===== config.mk =====
export PLATFORM = ihp-sg13g2
export DESIGN_NAME = uart_rx_engine
export DESIGN_NICKNAME = d
export VERILOG_FILES = /design/src/rtl/uart_pkg.sv /design/src/rtl/uart_rx_fifo.sv /design/src/rtl/uart_rx_engine.sv
export SDC_FILE = /design/constraint.sdc
export NUM_CORES = 1
export LEC_CHECK = 0
export ABC_CLOCK_PERIOD_IN_PS = 2300
export BUFFER_PORTS_ARGS = -buffer_cell sg13g2_buf_2
export CAP_MARGIN = 25
export CORE_UTILIZATION = 41
export DETAILED_ROUTE_END_ITERATION = 8
export GPL_TIMING_DRIVEN = 0
export PLACE_DENSITY = 0.55
export SETUP_SLACK_MARGIN = 0.2
export SYNTH_ARGS = -nofsm -noshare
export SYNTH_HDL_FRONTEND = slang
export SYNTH_HIERARCHICAL = 1
export SYNTH_SLANG_ARGS = --single-unit

===== constraint.sdc =====
create_clock -name i_clk -period 2.3 [get_ports i_clk]
set_input_delay 0.23 -clock i_clk [delete_from_list [all_inputs] [get_ports i_clk]]
set_output_delay 0.23 -clock i_clk [all_outputs]
set_load 0.005 [all_outputs]

===== src/rtl/uart_pkg.sv =====
// Shared types, constants and helpers for the UART receive path.
package uart_pkg;

    localparam logic [1:0] BAUD_7200   = 2'b00;
    localparam logic [1:0] BAUD_9600   = 2'b01;
    localparam logic [1:0] BAUD_19200  = 2'b10;
    localparam logic [1:0] BAUD_115200 = 2'b11;

    localparam int BAUD_RATES [0:3] = '{7200, 9600, 19200, 115200};

    localparam int DATA_W  = 8;
    localparam int FLAG_W  = 2;
    localparam int ENTRY_W = DATA_W + FLAG_W;

    typedef enum logic [2:0] {
        ST_IDLE,
        ST_START,
        ST_DATA,
        ST_PARITY,
        ST_STOP1,
        ST_STOP2
    } rx_state_t;

    // Frame settings captured at the start bit; handshake stays live and is not latched.
    typedef struct packed {
        logic [1:0] baud;
        logic       twoStop;
        logic [1:0] dataSel;
        logic       evenPar;
        logic       parEn;
    } frame_cfg_t;

    function automatic int baud_div(input int clkFreq, input int baud, input int os);
        return (clkFreq + (baud * os) / 2) / (baud * os);
    endfunction

    function automatic logic [3:0] data_bits(input logic [1:0] sel);
        return 4'(sel) + 4'd5;
    endfunction

endpackage


===== src/rtl/uart_rx_fifo.sv =====
// Show-ahead synchronous FIFO with occupancy count; a pop on full lets a push through.
module uart_rx_fifo
#(
    parameter int WIDTH = 10,
    parameter int DEPTH = 8
) (
    input  logic                     i_clk,
    input  logic                     i_rst,
    input  logic                     i_push,
    input  logic [WIDTH-1:0]         i_pushData,
    input  logic                     i_pop,
    output logic [WIDTH-1:0]         o_headData,
    output logic                     o_empty,
    output logic                     o_full,
    output logic [$clog2(DEPTH):0]   o_count
);

    localparam int PTR_W = $clog2(DEPTH);

    logic [WIDTH-1:0] r_mem [DEPTH];
    logic [PTR_W-1:0] r_wrPtr;
    logic [PTR_W-1:0] r_rdPtr;
    logic [PTR_W:0]   r_count;
    logic             w_doPush;
    logic             w_doPop;

    assign o_empty    = (r_count == '0);
    assign o_full     = (r_count == (PTR_W+1)'(DEPTH));
    assign o_count    = r_count;
    assign o_headData = r_mem[r_rdPtr];

    assign w_doPop  = i_pop && !o_empty;
    assign w_doPush = i_push && (!o_full || w_doPop);

    always_ff @(posedge i_clk) begin
        if (w_doPush) begin
            r_mem[r_wrPtr] <= i_pushData;
        end
    end

    always_ff @(posedge i_clk) begin
        if (i_rst) begin
            r_wrPtr <= '0;
            r_rdPtr <= '0;
            r_count <= '0;
        end else begin
            if (w_doPush) begin
                r_wrPtr <= r_wrPtr + 1'b1;
            end
            if (w_doPop) begin
                r_rdPtr <= r_rdPtr + 1'b1;
            end
            case ({w_doPush, w_doPop})
                2'b10:   r_count <= r_count + 1'b1;
                2'b01:   r_count <= r_count - 1'b1;
                default: r_count <= r_count;
            endcase
        end
    end

endmodule


===== src/rtl/uart_rx_engine.sv =====
// UART receive engine: oversampled mid-bit sampling FSM feeding a receive FIFO
// with per-entry error flags, sticky overrun and occupancy-driven RTS.
module uart_rx_engine
    import uart_pkg::*;
#(
    parameter int CLK_FREQ   = 50000000,
    parameter int OVERSAMPLE = 16,
    parameter int FIFO_DEPTH = 8,
    parameter int RTS_MARGIN = 1
) (
    input  logic                          i_clk,
    input  logic                          i_rst,
    input  logic [7:0]                    i_controls,
    input  logic                          i_rx,
    input  logic                          i_rd_en,
    output logic [7:0]                    o_data,
    output logic                          o_valid,
    output logic                          o_parity_err,
    output logic                          o_frame_err,
    output logic                          o_overrun,
    output logic [$clog2(FIFO_DEPTH):0]   o_count,
    output logic                          o_rts
);

    localparam int DIV0   = baud_div(CLK_FREQ, BAUD_RATES[0], OVERSAMPLE);
    localparam int DIV1   = baud_div(CLK_FREQ, BAUD_RATES[1], OVERSAMPLE);
    localparam int DIV2   = baud_div(CLK_FREQ, BAUD_RATES[2], OVERSAMPLE);
    localparam int DIV3   = baud_div(CLK_FREQ, BAUD_RATES[3], OVERSAMPLE);
    localparam int TICK_W = $clog2(DIV0 + 1);
    localparam int OS_W   = $clog2(OVERSAMPLE);
    localparam int HALF   = OVERSAMPLE / 2;
    localparam int CNT_W  = $clog2(FIFO_DEPTH) + 1;

    rx_state_t        r_state;
    frame_cfg_t       r_cfg;
    logic             r_sync1;
    logic             r_sync2;
    logic             r_rxPrev;
    logic [TICK_W-1:0] r_tickCnt;
    logic [OS_W-1:0]  r_osCnt;
    logic [2:0]       r_bitIdx;
    logic [7:0]       r_shift;
    logic             r_parityErr;
    logic             r_frameErr;
    logic             r_overrun;
    logic             r_rts;

    logic [TICK_W-1:0] w_divMinus1;
    logic [OS_W-1:0]  w_sampleTarget;
    logic [2:0]       w_lastBit;
    logic             w_tick;
    logic             w_startFrame;
    logic             w_sampleNow;
    logic             w_push;
    logic             w_pop;
    logic             w_empty;
    logic             w_full;
    logic             w_drop;
    logic [ENTRY_W-1:0] w_entry;
    logic [ENTRY_W-1:0] w_head;
    logic [CNT_W-1:0] w_free;

    always_ff @(posedge i_clk) begin
        if (i_rst) begin
            r_sync1  <= 1'b1;
            r_sync2  <= 1'b1;
            r_rxPrev <= 1'b1;
        end else begin
            r_sync1  <= i_rx;
            r_sync2  <= r_sync1;
            r_rxPrev <= r_sync2;
        end
    end

    always_comb begin
        w_divMinus1 = TICK_W'(DIV0 - 1);
        case (r_cfg.baud)
            BAUD_7200:   w_divMinus1 = TICK_W'(DIV0 - 1);
            BAUD_9600:   w_divMinus1 = TICK_W'(DIV1 - 1);
            BAUD_19200:  w_divMinus1 = TICK_W'(DIV2 - 1);
            BAUD_115200: w_divMinus1 = TICK_W'(DIV3 - 1);
            default:     w_divMinus1 = TICK_W'(DIV0 - 1);
        endcase
    end

    assign w_startFrame   = (r_state == ST_IDLE) && r_rxPrev && !r_sync2;
    assign w_tick         = (r_tickCnt == w_divMinus1);
    assign w_sampleTarget = (r_state == ST_START) ? OS_W'(HALF - 1) : OS_W'(OVERSAMPLE - 1);
    assign w_sampleNow    = w_tick && (r_state != ST_IDLE) && (r_osCnt == w_sampleTarget);
    assign w_lastBit      = 3'(data_bits(r_cfg.dataSel) - 4'd1);

    // Reloading on the start edge phase-aligns every later sample to the falling edge.
    always_ff @(posedge i_clk) begin
        if (i_rst || w_startFrame || w_tick) begin
            r_tickCnt <= '0;
        end else begin
            r_tickCnt <= r_tickCnt + 1'b1;
        end
    end

    always_ff @(posedge i_clk) begin
        if (i_rst) begin
            r_state     <= ST_IDLE;
            r_cfg       <= '0;
            r_osCnt     <= '0;
            r_bitIdx    <= '0;
            r_shift     <= '0;
            r_parityErr <= 1'b0;
            r_frameErr  <= 1'b0;
        end else begin
            if (w_tick && (r_state != ST_IDLE)) begin
                r_osCnt <= w_sampleNow ? '0 : r_osCnt + 1'b1;
            end
            case (r_state)
                ST_IDLE: begin
                    if (w_startFrame) begin
                        r_cfg       <= {i_controls[7:5], i_controls[3:0]};
                        r_osCnt     <= '0;
                        r_bitIdx    <= '0;
                        r_shift     <= '0;
                        r_parityErr <= 1'b0;
                        r_frameErr  <= 1'b0;
                        r_state     <= ST_START;
                    end
                end
                ST_START: begin
                    if (w_sampleNow) begin
                        r_state <= r_sync2 ? ST_IDLE : ST_DATA;
                    end
                end
                ST_DATA: begin
                    if (w_sampleNow) begin
                        r_shift[r_bitIdx] <= r_sync2;
                        if (r_bitIdx == w_lastBit) begin
                            r_state <= r_cfg.parEn ? ST_PARITY : ST_STOP1;
                        end else begin
                            r_bitIdx <= r_bitIdx + 1'b1;
                        end
                    end
                end
                ST_PARITY: begin
                    if (w_sampleNow) begin
                        r_parityErr <= (^r_shift) ^ r_sync2 ^ !r_cfg.evenPar;
                        r_state     <= ST_STOP1;
                    end
                end
                ST_STOP1: begin
                    if (w_sampleNow) begin
                        r_frameErr <= !r_sync2;
                        r_state    <= r_cfg.twoStop ? ST_STOP2 : ST_IDLE;
                    end
                end
                ST_STOP2: begin
                    if (w_sampleNow) begin
                        r_frameErr <= r_frameErr | !r_sync2;
                        r_state    <= ST_IDLE;
                    end
                end
                default: r_state <= ST_IDLE;
            endcase
        end
    end

    // The last stop sample is folded straight into the pushed entry.
    assign w_push  = w_sampleNow && (((r_state == ST_STOP1) && !r_cfg.twoStop) || (r_state == ST_STOP2));
    assign w_entry = {r_frameErr | !r_sync2, r_parityErr, r_shift};
    assign w_pop   = i_rd_en && !w_empty;
    assign w_drop  = w_push && w_full && !w_pop;

    uart_rx_fifo #(
        .WIDTH (ENTRY_W),
        .DEPTH (FIFO_DEPTH)
    ) u_fifo (
        .i_clk      (i_clk),
        .i_rst      (i_rst),
        .i_push     (w_push),
        .i_pushData (w_entry),
        .i_pop      (w_pop),
        .o_headData (w_head),
        .o_empty    (w_empty),
        .o_full     (w_full),
        .o_count    (o_count)
    );

    always_ff @(posedge i_clk) begin
        if (i_rst) begin
            r_overrun <= 1'b0;
        end else if (w_drop) begin
            r_overrun <= 1'b1;
        end else if (w_pop) begin
            r_overrun <= 1'b0;
        end
    end

    assign w_free = CNT_W'(FIFO_DEPTH) - o_count;

    always_ff @(posedge i_clk) begin
        if (i_rst || !i_controls[4]) begin
            r_rts <= 1'b1;
        end else begin
            r_rts <= (int'(w_free) > RTS_MARGIN);
        end
    end

    assign o_valid      = !w_empty;
    assign o_data       = o_valid ? w_head[7:0] : 8'h00;
    assign o_parity_err = o_valid && w_head[8];
    assign o_frame_err  = o_valid && w_head[9];
    assign o_overrun    = r_overrun;
    assign o_rts        = r_rts;

endmodule


* Yosys cells after proc, flatten, opt, wreduce, memory -nomap -nowiden
Memory sizes are Yosys's and may differ from the RTL's. A register that Yosys moved wholly into a read port is not among the register bits.
Cells that the tools add are included.
Widths: inputs -> output; s select.
** Storage, ports and cells
- Word-level logic and storage cells :: 142
- Memories kept :: 1
- Memory bits (writable) :: 80
- Register bits :: 51
- Output and inout port bits :: 17
- Memory bits (read-only) :: 0
- Latch bits :: 0
** Cells by class
- Reductions and logical operators :: 42
- Bitwise logic cells :: 3
- Multipliers :: 0
- Divide/modulo/power cells :: 0
- Shift operators :: 0
- Order comparisons :: 3
- Add/sub/neg operators :: 10
- Equal/unequal tests :: 22
- Mux-type cells :: 41
** Memory list
- u_fifo.r_mem :: depth 8, bits a word 10, read ports 1, clocked after Yosys merged registers in 1, write ports 1, line uart_rx_fifo.sv:20 : logic [WIDTH-1:0] r_mem [DEPTH];
** Operators by type and width (count)
- $mux 3 :: 14
- $pmux 9 s4 :: 1
- $mux 8 :: 3
- $mux 4 :: 5
- $pmux 3 s6 :: 1
- $ne 2x2->1 const B :: 8
- $pmux 8 s2 :: 1
- $logic_and 1x1->1 :: 14
- $add 3x1->3 const B :: 3
- $add 9x1->9 const B :: 1
- $eq 9x9->1 :: 1
- $mux 1 :: 9
- $add 4x1->4 const B :: 2
- $bwmux 8 :: 1
- $pmux 4 s2 :: 1
- $reduce_and 4->1 :: 2
- $reduce_bool 2->1 :: 4
- $reduce_xor 8->1 :: 1
- $logic_not 1->1 :: 7
- $reduce_and 7->1 :: 1
- $eq 2x2->1 const B :: 3
- $eq 3x2->1 const B :: 2
- $eq 3x3->1 const B :: 2
- $pmux 3 s2 :: 1
- 25 further kinds :: 33

* Depth between registers and ports, before layout
Gate-level depths: netlist of the first run.
- Word-level depth :: 9
- Gate-level depth with buffers :: 14

* Hierarchy
The synthesis of the first run kept the hierarchy.
** Modules (own cells, without submodules)
- uart_rx_fifo :: times used 1, cells an instance 294, area an instance 8036.0 sq um, sequential area each 4556.0 sq um
- uart_rx_engine :: times used 1, cells an instance 304, area an instance 4488.6 sq um, sequential area each 2008.5 sq um

* Worst setup path before layout of the first run
No wires, ideal clock.
- Path kind :: register -> register
- Start :: register r_tickCnt[2]
- End :: memory u_fifo.r_mem[4][9]
- Stages on the path, launching flop included :: 14
- Setup time :: 0.123 ns
- Setup slack :: 0.432 ns
- Arrival time :: 1.745 ns
- Clock period less this slack :: 1.868 ns
- Data required time :: 2.177 ns
- Path through :: dfrbpq_1 > nor2_2 > and4_2 > o21ai_1 > a221oi_1 > buf_2 > and2_2 > and2_1 > buf_8 > nor2b_1 > nand2_1 > nor3_2 > buf_8 > mux2_1
** Between the ends
- Word-level cells in the longest chain between the ends :: 7
** Ends and longest elaborated chain
- start, declared :: line uart_rx_engine.sv:39 : logic [TICK_W-1:0] r_tickCnt;
- start signal, assigned :: line uart_rx_engine.sv:97 : r_tickCnt <= r_tickCnt + 1'b1;
- $eq 9x9->1 :: line uart_rx_engine.sv:87 : assign w_tick = (r_tickCnt == w_divMinus1);
- $logic_and 1x1->1 (2 in series) :: line uart_rx_engine.sv:89 : assign w_sampleNow = w_tick && (r_state != ST_IDLE) && (r_osCnt == w_sampleTarget);
- $logic_and 1x1->1 :: line uart_rx_engine.sv:165 : assign w_push = w_sampleNow && (((r_state == ST_STOP1) && !r_cfg.twoStop) || (r_state == ST_STOP2));
- named net w_push :: line uart_rx_engine.sv:54 : logic w_push;
- $logic_and 1x1->1 :: line uart_rx_fifo.sv:33 : assign w_doPush = i_push && (!o_full || w_doPop);
- $mux 1 :: line uart_rx_fifo.sv:36 : if (w_doPush) begin
- $mux 1 (implied by the code) :: line uart_rx_fifo.sv:37 : r_mem[r_wrPtr] <= i_pushData;
- end, declared :: line uart_rx_fifo.sv:20
The timed path passes the listed nets, and every way through them passes these cells.

* Worst setup path in the final report of the first run
- Start :: register r_tickCnt[7]
- End :: register r_tickCnt[0]
** Between the ends
- Word-level cells in the longest chain between the ends :: 2
** Ends and longest elaborated chain
- $eq 9x9->1 :: line uart_rx_engine.sv:87
- $logic_or 1x1->1 :: line uart_rx_engine.sv:94 : if (i_rst || w_startFrame || w_tick) begin
No other way between the ends.
A chain may end at the register's enable or synchronous reset.

==> results of run 1 <==
-- metal layers --
layer   up-vias  part of all wire, %  track usage (%)  routed length (um)
Metal2     2390                   53             19.2               13400
Metal5        -                 0.16                0                  41
Metal1     2827                    -                -                   -
Metal3      163                   42             11.5               10600
Metal4        5                  4.3            0.330                1070
-- kinds of logic (layout without fill, tap and decap cells) --
group,count (synthesis),in the layout
other,2,134
AND/OR/NAND/NOR,201,201
XOR/XNOR,27,27
buffers and inverters,56,270
multiplexers,110,110
flip-flops,134,134
AO/OA/AOI/OAI,68,68
-- layout make-up --
class	instances	area, um^2
Fill cell	1503	12600
Sequential cell	134	6580
Multi-Input combinational cell	406	5470
Timing Repair Buffer	159	1870
Clock buffer	49	1500
Tie cell	134	973
Buffer	34	461
Inverter	22	122
Clock inverter	6	32.7
-- stage by stage --
stage          cells  util [%]
3_5_place_dp     803      47.5
4_1_cts          919      55.2
2_1_floorplan    730         -
3_3_place_gp     758      46.3
6_report         944      57.4
5_1_grt          944      57.4
-- worst min path at each step --
stage	start	end	slack, ns	cells past startpoint
final	i_rx	r_sync1	0.03	2
after global routing	i_controls[2]	r_cfg[2]	0.0007	3
after floorplan	r_sync1	r_sync2	0.27	1
after detailed placement	r_sync1	r_sync2	0.29	1
after global placement	r_sync1	r_sync2	0.27	1
after CTS	i_controls[2]	r_cfg[2]	0.006	3
-- sequential cells by signal, summed over array words and instances, names as in the netlist, 3 cells and up, named ones only --
signal,flops
r_bitIdx,3
r_cfg,7
r_osCnt,4
r_shift,8
r_state,3
r_tickCnt,9
u_fifo/o_count,4
u_fifo/r_mem,80
u_fifo/r_rdPtr,3
u_fifo/r_wrPtr,3
-- cell usage in the layout, fill, tap and decap left out, drive strengths merged --
| master | Yosys | final |
|---|---|---|
| inv | 22 | 28 |
| nor3 | 11 | 11 |
| or4 | 4 | 4 |
| nand3 | 25 | 25 |
| or3 | 3 | 3 |
| and4 | 6 | 6 |
| nand4 | 13 | 13 |
| tiehi | 2 | 134 |
| nand2 | 44 | 44 |
| a21oi | 23 | 23 |
| nor2 | 36 | 36 |
| a221oi | 8 | 8 |
| dfrbpq | 134 | 134 |
| and3 | 3 | 3 |
| and2 | 12 | 12 |
| or2 | 5 | 5 |
| mux4 | 20 | 20 |
| o21ai | 25 | 25 |
| a21o | 5 | 5 |
| nand3b | 4 | 4 |
| xor2 | 10 | 10 |
| mux2 | 90 | 90 |
| a22oi | 7 | 7 |
| nand2b | 10 | 10 |
| buf | 34 | 242 |
| xnor2 | 17 | 17 |
| nor4 | 6 | 6 |
| nor2b | 19 | 19 |
-- timing repair --
action                                  in CTS  in global routing
endpoints found under the setup margin      94                 99
gates resized for setup                     58                 50
hold buffers                                 0                  0
setup buffers                               61                 25
pin swaps                                   20                 29
-- power by group through the flow --
stage               Sequential, uW  Clock (uW)  Combinational, uW
global route                  3210        3070                251
finish                        3200        2920                225
floorplan                     3220           0                137
detailed placement            3230           0                195
CTS                           3200        2960                207
global placement              3230           0                180
==> impl_metrics.env, run 1 <==
export IMPL_clockRootBuffer="buf_8"
export IMPL_yosysMostFrequentCell="dfrbpq_1"
export IMPL_initial_utilization_pct=42.3
export IMPL_vias=5385
export IMPL_rr_worst_depth=26
export IMPL_ys_seq_area_share_pct=52.4
export IMPL_drt_iter0_markers=280
export IMPL_worstPathArrival_ns=2.71
export IMPL_p_per_area_nw_per_um2=374
export IMPL_synth_comb_area_leader="multiplexers"
export IMPL_critPathMaxFanout=8
export IMPL_worstSetupPathType="reg -> reg"
export IMPL_slowest_delay_ns=0.20
export IMPL_combPwrFrac_pct=3.5
export IMPL_synth_top_flop_cell="dfrbpq_1"
export IMPL_grt_pass1_wl_um=37800
export IMPL_min_period_ns=2.46
export IMPL_relSlewSlack_pct=78.1
export IMPL_crit_path_end_kind="flip-flop"
export IMPL_critical_path_buf_inv_count=20
export IMPL_dpl_cell_area_um2=14100
export IMPL_wire_per_inst_um=26.5
export IMPL_cts_sinks=134
export IMPL_fin_setup_tns_ns=-1.64
export IMPL_slowest_stage="dfrbpq_2"
export IMPL_dieHeight_um=210
export IMPL_rsz0062_at_grt="yes"
export IMPL_clockBufferDepth=3
export IMPL_ys_warn_count=4
export IMPL_ant_nets=0
export IMPL_tap_cells=0
export IMPL_clk_latency_ns=0.37
export IMPL_grt_max_degree=17
export IMPL_synthMuxAreaShare_pct=19.1
export IMPL_final_max_slew_violation_count=0
export IMPL_max_cap_viol_count=0
export IMPL_mappedNetlistArea_um2=12500
export IMPL_grtUsageTotal_pct=7.53
export IMPL_clock_skew_ns=0.00884
export IMPL_rr_endpoint="r_tickCnt[0]"
export IMPL_grt_pass1_vias=5568
export IMPL_postSynthAreaPerCell_um2=20.9
export IMPL_max_freq_ghz=0.407
export IMPL_power_frac_clock_pct=46.0
export IMPL_fin_ws_ns=-0.159
export IMPL_startpoint_type="flip-flop"
export IMPL_yosys_area_share_simple_pct=15.1
export IMPL_synthDistinctLibCells=41
export IMPL_crit_required_ns=2.55
export IMPL_cp_top_family="buffers and inverters"
export IMPL_overflow=0
export IMPL_power_uw=6350
export IMPL_finalSetupViolations=12
export IMPL_final_nets=952
export IMPL_rrSetupSlack_ns=-0.16
export IMPL_synthXorXnorAreaFrac_pct=3.13
export IMPL_die_x_um=210
export IMPL_cts_tree="built"
export IMPL_antenna_cells=0
export IMPL_violations="fanout limit, setup timing"
export IMPL_worst_path_most_repeated_cell="buf_1"
export IMPL_hold_viol_final=0
export IMPL_place_congestion=0.476
export IMPL_ios=29
export IMPL_hp_class="in -> reg"
export IMPL_irDropWorstVdd_uv=5310
export IMPL_cts_inserted_buffers=49
export IMPL_switching_share_pct=16.1
export IMPL_syn_inst=598
export IMPL_die_area_um2=44000
export IMPL_startpoint="r_tickCnt[7]"
export IMPL_whs_ns=0.0305
export IMPL_tightest_slew_ns=0.550
export IMPL_p_int_uw=5330
export IMPL_leakage_uw=0.923
export IMPL_cts_clk_slew_worst_paths_ns=0.03
export IMPL_synth_top_area_share_pct=52.4
export IMPL_crit_end="r_tickCnt[0]"
export IMPL_antenna_found_initial=0
export IMPL_yosys_top_cells_area="dfrbpq_1 52%, mux2_1 13%, mux4_1 6.1%"
export IMPL_ys_ff_latch=134
export IMPL_drc_errors=0
export IMPL_p_sw_uw=1020
export IMPL_rows=45
export IMPL_path_depth=26
export IMPL_period_share_pct=107
export IMPL_dr_pass1_iters=5
export IMPL_synth_compound_area_share_pct=5.52
export IMPL_viasPerCell=5.70
export IMPL_p_seq_share_pct=50.4
export IMPL_drv_fanout=1
export IMPL_coreArea_um2=29600
export IMPL_run_status="finished, violations left"
export IMPL_fin_area_um2=17000
export IMPL_wl_um=25100
export IMPL_synth_area_leader_cell="dfrbpq_1"
export IMPL_drive_above_1_share_pct=18.9
export IMPL_htree_levels=5
export IMPL_synth_common_cells="134 x dfrbpq_1, 90 x mux2_1, 43 x nand2_1, 35 x nor2_1"
export IMPL_pre_cts_slack_ns=-0.588
export IMPL_reg2reg_from="r_tickCnt[7]"
export IMPL_io_buffers=28
export IMPL_areaGrowthSynthToFinish_pct=35.8
export IMPL_hpwl_um=16900
No activity file was read; power rests on OpenSTA's default activity.
==> run 2, diff against run 1 <==
==> constraint.sdc (replaced) <==
create_clock -name i_clk -period 2.3 [get_ports i_clk]
set_input_delay 0.115 -clock i_clk [delete_from_list [all_inputs] [get_ports i_clk]]
set_output_delay 0.115 -clock i_clk [all_outputs]
set_load 0.005 [all_outputs]
==> run 2 against run 1 <==
Via count rose by 1.3%. Worst setup slack improved by 0.039 ns. Largest power group unchanged. Clock skew fell by 0.00091 ns. Clock-buffer cell count did not move. The run still ends with fanout limit, setup timing unresolved.
==> impl_metrics.env, run 2 (synthesis results as in run 1) <==
export IMPL_run_status="finished, violations left"
export IMPL_violations="fanout limit, setup timing"
export IMPL_viasPerCell=5.72
export IMPL_min_period_ns=2.42
export IMPL_tightest_slew_ns=0.589
export IMPL_startpoint_type="flip-flop"
export IMPL_final_nets=962
export IMPL_period_share_pct=105
export IMPL_cts_tree="built"
export IMPL_layout_common_cells="134 x tiehi, 127 x dfrbpq_1, 112 x buf_1"
export IMPL_largest_register="u_fifo/r_mem"
export IMPL_final_max_slew_violation_count=0
export IMPL_grt_max_degree=17
export IMPL_antenna_cells=0
export IMPL_max_cap_viol_count=0
export IMPL_htree_levels=5
export IMPL_finalSetupViolations=12
export IMPL_final_common_cell="tiehi"
export IMPL_grtUsageTotal_pct=7.53
export IMPL_vias=5457
export IMPL_clockRootBuffer="buf_8"
export IMPL_dieHeight_um=210
export IMPL_wire_per_inst_um=26.3
export IMPL_crit_required_ns=2.55
export IMPL_drt_iter0_markers=316
export IMPL_grt_pass1_wl_um=37900
export IMPL_cts_inserted_buffers=49
export IMPL_rr_worst_depth=26
export IMPL_reg_top3="u_fifo/r_mem (80), r_tickCnt (9), r_shift (8)"
export IMPL_drive_above_1_share_pct=18.4
export IMPL_wl_metal3_um=10600
export IMPL_irDropWorstVdd_uv=4240
export IMPL_die_x_um=210
export IMPL_tap_cells=0
export IMPL_areaGrowthSynthToFinish_pct=37.1
export IMPL_cts_sinks=134
export IMPL_critPathMaxFanout=8
export IMPL_grt_pass1_vias=5589
export IMPL_rows=45
export IMPL_clock_skew_ns=0.00793
export IMPL_ant_nets=0
export IMPL_fin_ws_ns=-0.120
export IMPL_rsz0062_at_grt="yes"
export IMPL_drv_fanout=1
export IMPL_die_area_um2=44000
export IMPL_clockBufferDepth=3
export IMPL_max_freq_ghz=0.413
export IMPL_worstPathArrival_ns=2.67
export IMPL_hp_class="in -> reg"
export IMPL_hold_viol_final=0
export IMPL_numPlacedInstances=803
export IMPL_wl_metal4_um=1060
export IMPL_initial_utilization_pct=42.3
export IMPL_hold_depth=3
export IMPL_clk_latency_ns=0.37
export IMPL_leakage_uw=0.917
export IMPL_dr_pass1_iters=5
export IMPL_largest_reg_flops=80
export IMPL_drc_errors=0
export IMPL_fin_cells=954
export IMPL_ios=29
export IMPL_nFillCells=1492
export IMPL_wl_um=25100
export IMPL_relSlewSlack_pct=76.5
export IMPL_antenna_found_initial=0
export IMPL_worstSetupPathType="reg -> reg"
export IMPL_utilization_pct=57.9
export IMPL_io_buffers=28
export IMPL_cts_clk_slew_worst_paths_ns=0.03
export IMPL_place_congestion=0.476
export IMPL_p_per_area_nw_per_um2=371
export IMPL_hpwl_um=16900
export IMPL_crit_path_end_kind="flip-flop"
export IMPL_metal2Wirelength_um=13400
export IMPL_overflow=0
export IMPL_coreArea_um2=29600
run 2: changes by cell type in the layout (fill, tap and decap cells not counted):
cell	before	now
buf_1	110	112
buf_2	43	41
dlygate4sd3_1	0	10
run 2: worst max-delay path, stage by stage, from the launching register on:
cell,delay [ns]
dfrbpq_2,0.20
nor2_2,0.09
buf_1,0.09
buf_1,0.06
buf_1,0.07
buf_1,0.08
buf_1,0.07
buf_1,0.07
buf_1,0.06
buf_1,0.06
buf_1,0.07
buf_1,0.08
buf_1,0.08
buf_1,0.08
buf_1,0.07
buf_1,0.07
buf_1,0.07
buf_1,0.07
buf_1,0.08
nand4_1,0.13
a21oi_1,0.10
a22oi_1,0.11
buf_1,0.10
o21ai_1,0.09
buf_2,0.12
buf_8,0.10
nor2_1,0.03
run 2: cell type report:
type,count,area [um^2],area share [%]
plain buffers,34,461,2.68
clock buffers,49,1500,8.76
clock inverters,6,32.7,0.190
inverters,22,122,0.708
multi-input cells,406,5470,31.9
flip-flops and latches,134,6580,38.3
tie cells,134,973,5.66
repair buffers,169,2030,11.8
run 2: power by group:
group	internal [uW]	total (uW)	switching [uW]
Clock	2070	2920	857
Combinational	82.9	236	153
Sequential	3190	3210	15.3
run 2: path summary, 6_finish.rpt:
kind | startpoint | endpoint | slack [ns]
setup / recovery | r_tickCnt[7] | r_tickCnt[0] | -0.12
hold reg to reg | r_sync1 | r_sync2 | 0.28
setup reg to reg | r_tickCnt[7] | r_tickCnt[0] | -0.12
hold / removal | i_rst | u_fifo/r_wrPtr[2] | 0.06
run 2: repair_timing:
item	in CTS	in global routing
setup buffers	61	25
setup endpoints to repair	87	94
hold buffers	10	0
pin swaps	20	29
gates resized for setup	58	48
hold endpoints to repair	10	0
run 2: stage by stage:
| step | TNS (ns) | instance area, um^2 | setup slack (ns) | power, uW | hold slack (ns) |
|---|---|---|---|---|---|
| after floorplan | 0 | 13500 | 0.432 | 3360 | 0.206 |
| after global placement | 0 | 13700 | 0.198 | 3410 | 0.268 |
| after detailed placement | -36.37 | 14100 | -0.588 | 3420 | 0.286 |
| after CTS | 0 | 16500 | 0.196 | 6380 | 0.0383 |
| after global routing | -4.24 | 17200 | -0.336 | 6540 | 0.0461 |
| final | -1.12 | 17200 | -0.120 | 6370 | 0.0616 |
run 2: metal layers:
| metal | vias up | GRT usage (%) | part of all wire [%] |
|---|---|---|---|
| Metal1 | 2846 | - | - |
| Metal5 | - | 0 | 0.096 |
| Metal2 | 2442 | 19.2 | 53 |
| Metal4 | 3 | 0.330 | 4.2 |
| Metal3 | 166 | 11.5 | 42 |
==> run 3, diff against run 2 <==
--- a/config.mk
+++ b/config.mk
@@ -5,13 +5,13 @@
 export SDC_FILE = /design/constraint.sdc
 export NUM_CORES = 1
 export LEC_CHECK = 0
-export ABC_CLOCK_PERIOD_IN_PS = 2300
+export ABC_CLOCK_PERIOD_IN_PS = 2000
 export BUFFER_PORTS_ARGS = -buffer_cell sg13g2_buf_2
 export CAP_MARGIN = 25
 export CORE_UTILIZATION = 41
 export DETAILED_ROUTE_END_ITERATION = 8
 export GPL_TIMING_DRIVEN = 0
-export PLACE_DENSITY = 0.55
+export PLACE_DENSITY = 0.58
 export SETUP_SLACK_MARGIN = 0.2
 export SYNTH_ARGS = -nofsm -noshare
 export SYNTH_HDL_FRONTEND = slang
==> constraint.sdc (replaced) <==
create_clock -name i_clk -period 2 [get_ports i_clk]
set_input_delay 0.1 -clock i_clk [delete_from_list [all_inputs] [get_ports i_clk]]
set_output_delay 0.1 -clock i_clk [all_outputs]
set_load 0.005 [all_outputs]
==> run 3 against run 2 <==
Global-route usage increased by 0.28 points. Clock power increased by 15%. Worst setup slack worse by 0.15 ns. Sequential power grew 15%. The run still ends with fanout limit, setup timing unresolved. Hold slack worse by 0.020 ns. Critical endpoint is now o_overrun.
==> impl_metrics.env, run 3 (synthesis results as in run 1) <==
export IMPL_tap_cells=0
export IMPL_grtUsageTotal_pct=7.81
export IMPL_initial_utilization_pct=42.3
export IMPL_rr_endpoint="o_overrun"
export IMPL_dr_pass1_iters=5
export IMPL_final_common_cell="tiehi"
export IMPL_final_nets=964
export IMPL_cts_tree="built"
export IMPL_wl_metal4_um=778
export IMPL_areaGrowthSynthToFinish_pct=38.3
export IMPL_reg_top3="u_fifo/r_mem (80), r_tickCnt (9), r_shift (8)"
export IMPL_worstSetupPathType="reg -> reg"
export IMPL_rows=45
export IMPL_clockBufferDepth=3
export IMPL_whs_ns=0.0419
export IMPL_max_freq_ghz=0.441
export IMPL_reg2reg_from="r_tickCnt[6]"
export IMPL_utilization_pct=58.4
export IMPL_startpoint_type="flip-flop"
export IMPL_clock_skew_ns=0.0146
export IMPL_metal2Wirelength_um=13800
export IMPL_cp_cell_sequence="nor2_2, and4_2, o21ai_1, buf_1, buf_1, buf_1, buf_1, buf_2, buf_1, buf_1, buf_1, buf_1, buf_1, buf_1, buf_1, buf_1, buf_1, a221oi_1, buf_2, buf_8, nand3_1, a221oi_1"
export IMPL_crit_required_ns=2.22
export IMPL_overflow=0
export IMPL_drc_errors=0
export IMPL_p_per_area_nw_per_um2=424
export IMPL_antenna_cells=0
export IMPL_hold_viol_final=0
export IMPL_tightest_slew_ns=0.368
export IMPL_violations="fanout limit, setup timing"
export IMPL_vias=5533
export IMPL_pre_cts_slack_ns=-0.928
export IMPL_slowest_stage="and4_2"
export IMPL_layout_common_cells="134 x tiehi, 127 x dfrbpq_1, 101 x buf_1"
export IMPL_irDropWorstVdd_uv=9690
export IMPL_htree_levels=5
export IMPL_rrSetupSlack_ns=-0.27
export IMPL_viasPerCell=5.79
export IMPL_nFillCells=1479
export IMPL_hold_depth=3
export IMPL_coreArea_um2=29600
export IMPL_fin_ws_ns=-0.265
export IMPL_clk_latency_ns=0.37
export IMPL_fin_setup_tns_ns=-12.72
export IMPL_ant_nets=0
export IMPL_run_status="finished, violations left"
export IMPL_dieHeight_um=210
export IMPL_io_buffers=28
export IMPL_die_x_um=210
export IMPL_cts_sinks=134
export IMPL_max_cap_viol_count=0
export IMPL_hold_start="i_rst"
export IMPL_cts_clk_slew_worst_paths_ns=0.03
export IMPL_rr_worst_depth=22
export IMPL_antenna_found_initial=0
export IMPL_hp_class="in -> reg"
export IMPL_grt_pass1_vias=5704
export IMPL_drt_iter0_markers=313
export IMPL_relSlewSlack_pct=85.3
export IMPL_hpwl_um=17300
export IMPL_finalSetupViolations=95
export IMPL_grt_pass1_wl_um=39500
export IMPL_wl_um=25500
export IMPL_die_area_um2=44000
export IMPL_grt_max_degree=17
export IMPL_drive_above_1_share_pct=19.5
export IMPL_min_period_ns=2.27
export IMPL_critPathMaxFanout=4
export IMPL_slowest_delay_ns=0.21
export IMPL_worst_path_most_repeated_cell="buf_1"
export IMPL_place_congestion=0.479
export IMPL_largest_reg_flops=80
export IMPL_clockRootBuffer="buf_8"
export IMPL_final_max_slew_violation_count=0
export IMPL_leakage_uw=0.913
export IMPL_cts_inserted_buffers=49
export IMPL_rsz0062_at_grt="yes"
export IMPL_min_to="u_fifo/r_wrPtr[2]"
export IMPL_wire_per_inst_um=26.7
export IMPL_period_share_pct=113
export IMPL_largest_register="u_fifo/r_mem"
export IMPL_ios=29
export IMPL_wl_metal3_um=11000
export IMPL_crit_path_end_kind="flip-flop"
export IMPL_worstPathArrival_ns=2.49
export IMPL_drv_fanout=1
run 3: cell count changes in the layout (fill, tap and decap cells not counted):
cell and change:
buf_8 +7, buf_1 -11, a21oi_1 -1, nor3_1 +1, nor3_2 -1, nor2_1 +5
a21oi_2 +1, inv_1 -2, inv_4 +2, buf_2 +3, nor2_2 -5, buf_4 +3
run 3: worst max path at each step:
stage | start | to | slack, ns | cells past startpoint
floorplan | r_tickCnt[6] | u_fifo/r_mem[4][9] | 0.20 | 13
global placement | r_tickCnt[7] | u_fifo/r_mem[2][0] | -0.06 | 12
detailed placement | r_state[2] | u_fifo/r_mem[4][5] | -0.93 | 18
CTS | r_tickCnt[6] | o_overrun | -0.17 | 22
global route | r_tickCnt[5] | o_overrun | -0.40 | 22
finish | r_tickCnt[6] | o_overrun | -0.27 | 22
run 3: metal layers:
metal	global-route usage (%)	share of wire, %	vias to the layer above
Metal1	-	-	2849
Metal2	19.8	54	2535
Metal3	12.1	43	143
Metal4	0.190	3.0	6
Metal5	0	0.13	-
run 3: what timing repair did:
action                                 4_1_cts  5_1_grt
gates resized for setup                     93       25
endpoints found under the hold margin       10        0
hold buffers                                10        0
setup endpoints to repair                  106      114
pin swaps                                   34       17
setup buffers                               65       23
run 3: critical path: cells and delay by family (launching register included):
| kind | cells | cell delay, ns |
|---|---|---|
| flops | 1 | 0.19 |
| compound gates | 3 | 0.38 |
| buf+inv | 16 | 1.15 |
| simple gates | 3 | 0.41 |
run 3: power breakdown:
group	total, uW	internal (uW)	switching (uW)
sequential	3690	3670	17.8
clock	3370	2380	991
combinational	294	110	183
run 3: final cells by class:
cell class | instances | area [um^2] | area share, %
multi-input combinational | 406 | 5450 | 31.5
clock buffer | 49 | 1500 | 8.69
inverter | 22 | 132 | 0.765
tie | 134 | 973 | 5.62
buffer | 34 | 463 | 2.67
sequential | 134 | 6580 | 38.0
timing repair buffer | 171 | 2190 | 12.6
clock inverter | 6 | 32.7 | 0.189
run 3: stage by stage:
stage                     power, uW  instances  cell area, um^2
after floorplan                3870        730            13500
after global placement         3920        758            13800
after detailed placement       3940        803            14100
after CTS                      7330        933            17000
after global routing           7560        956            17300
final                          7350        956            17300
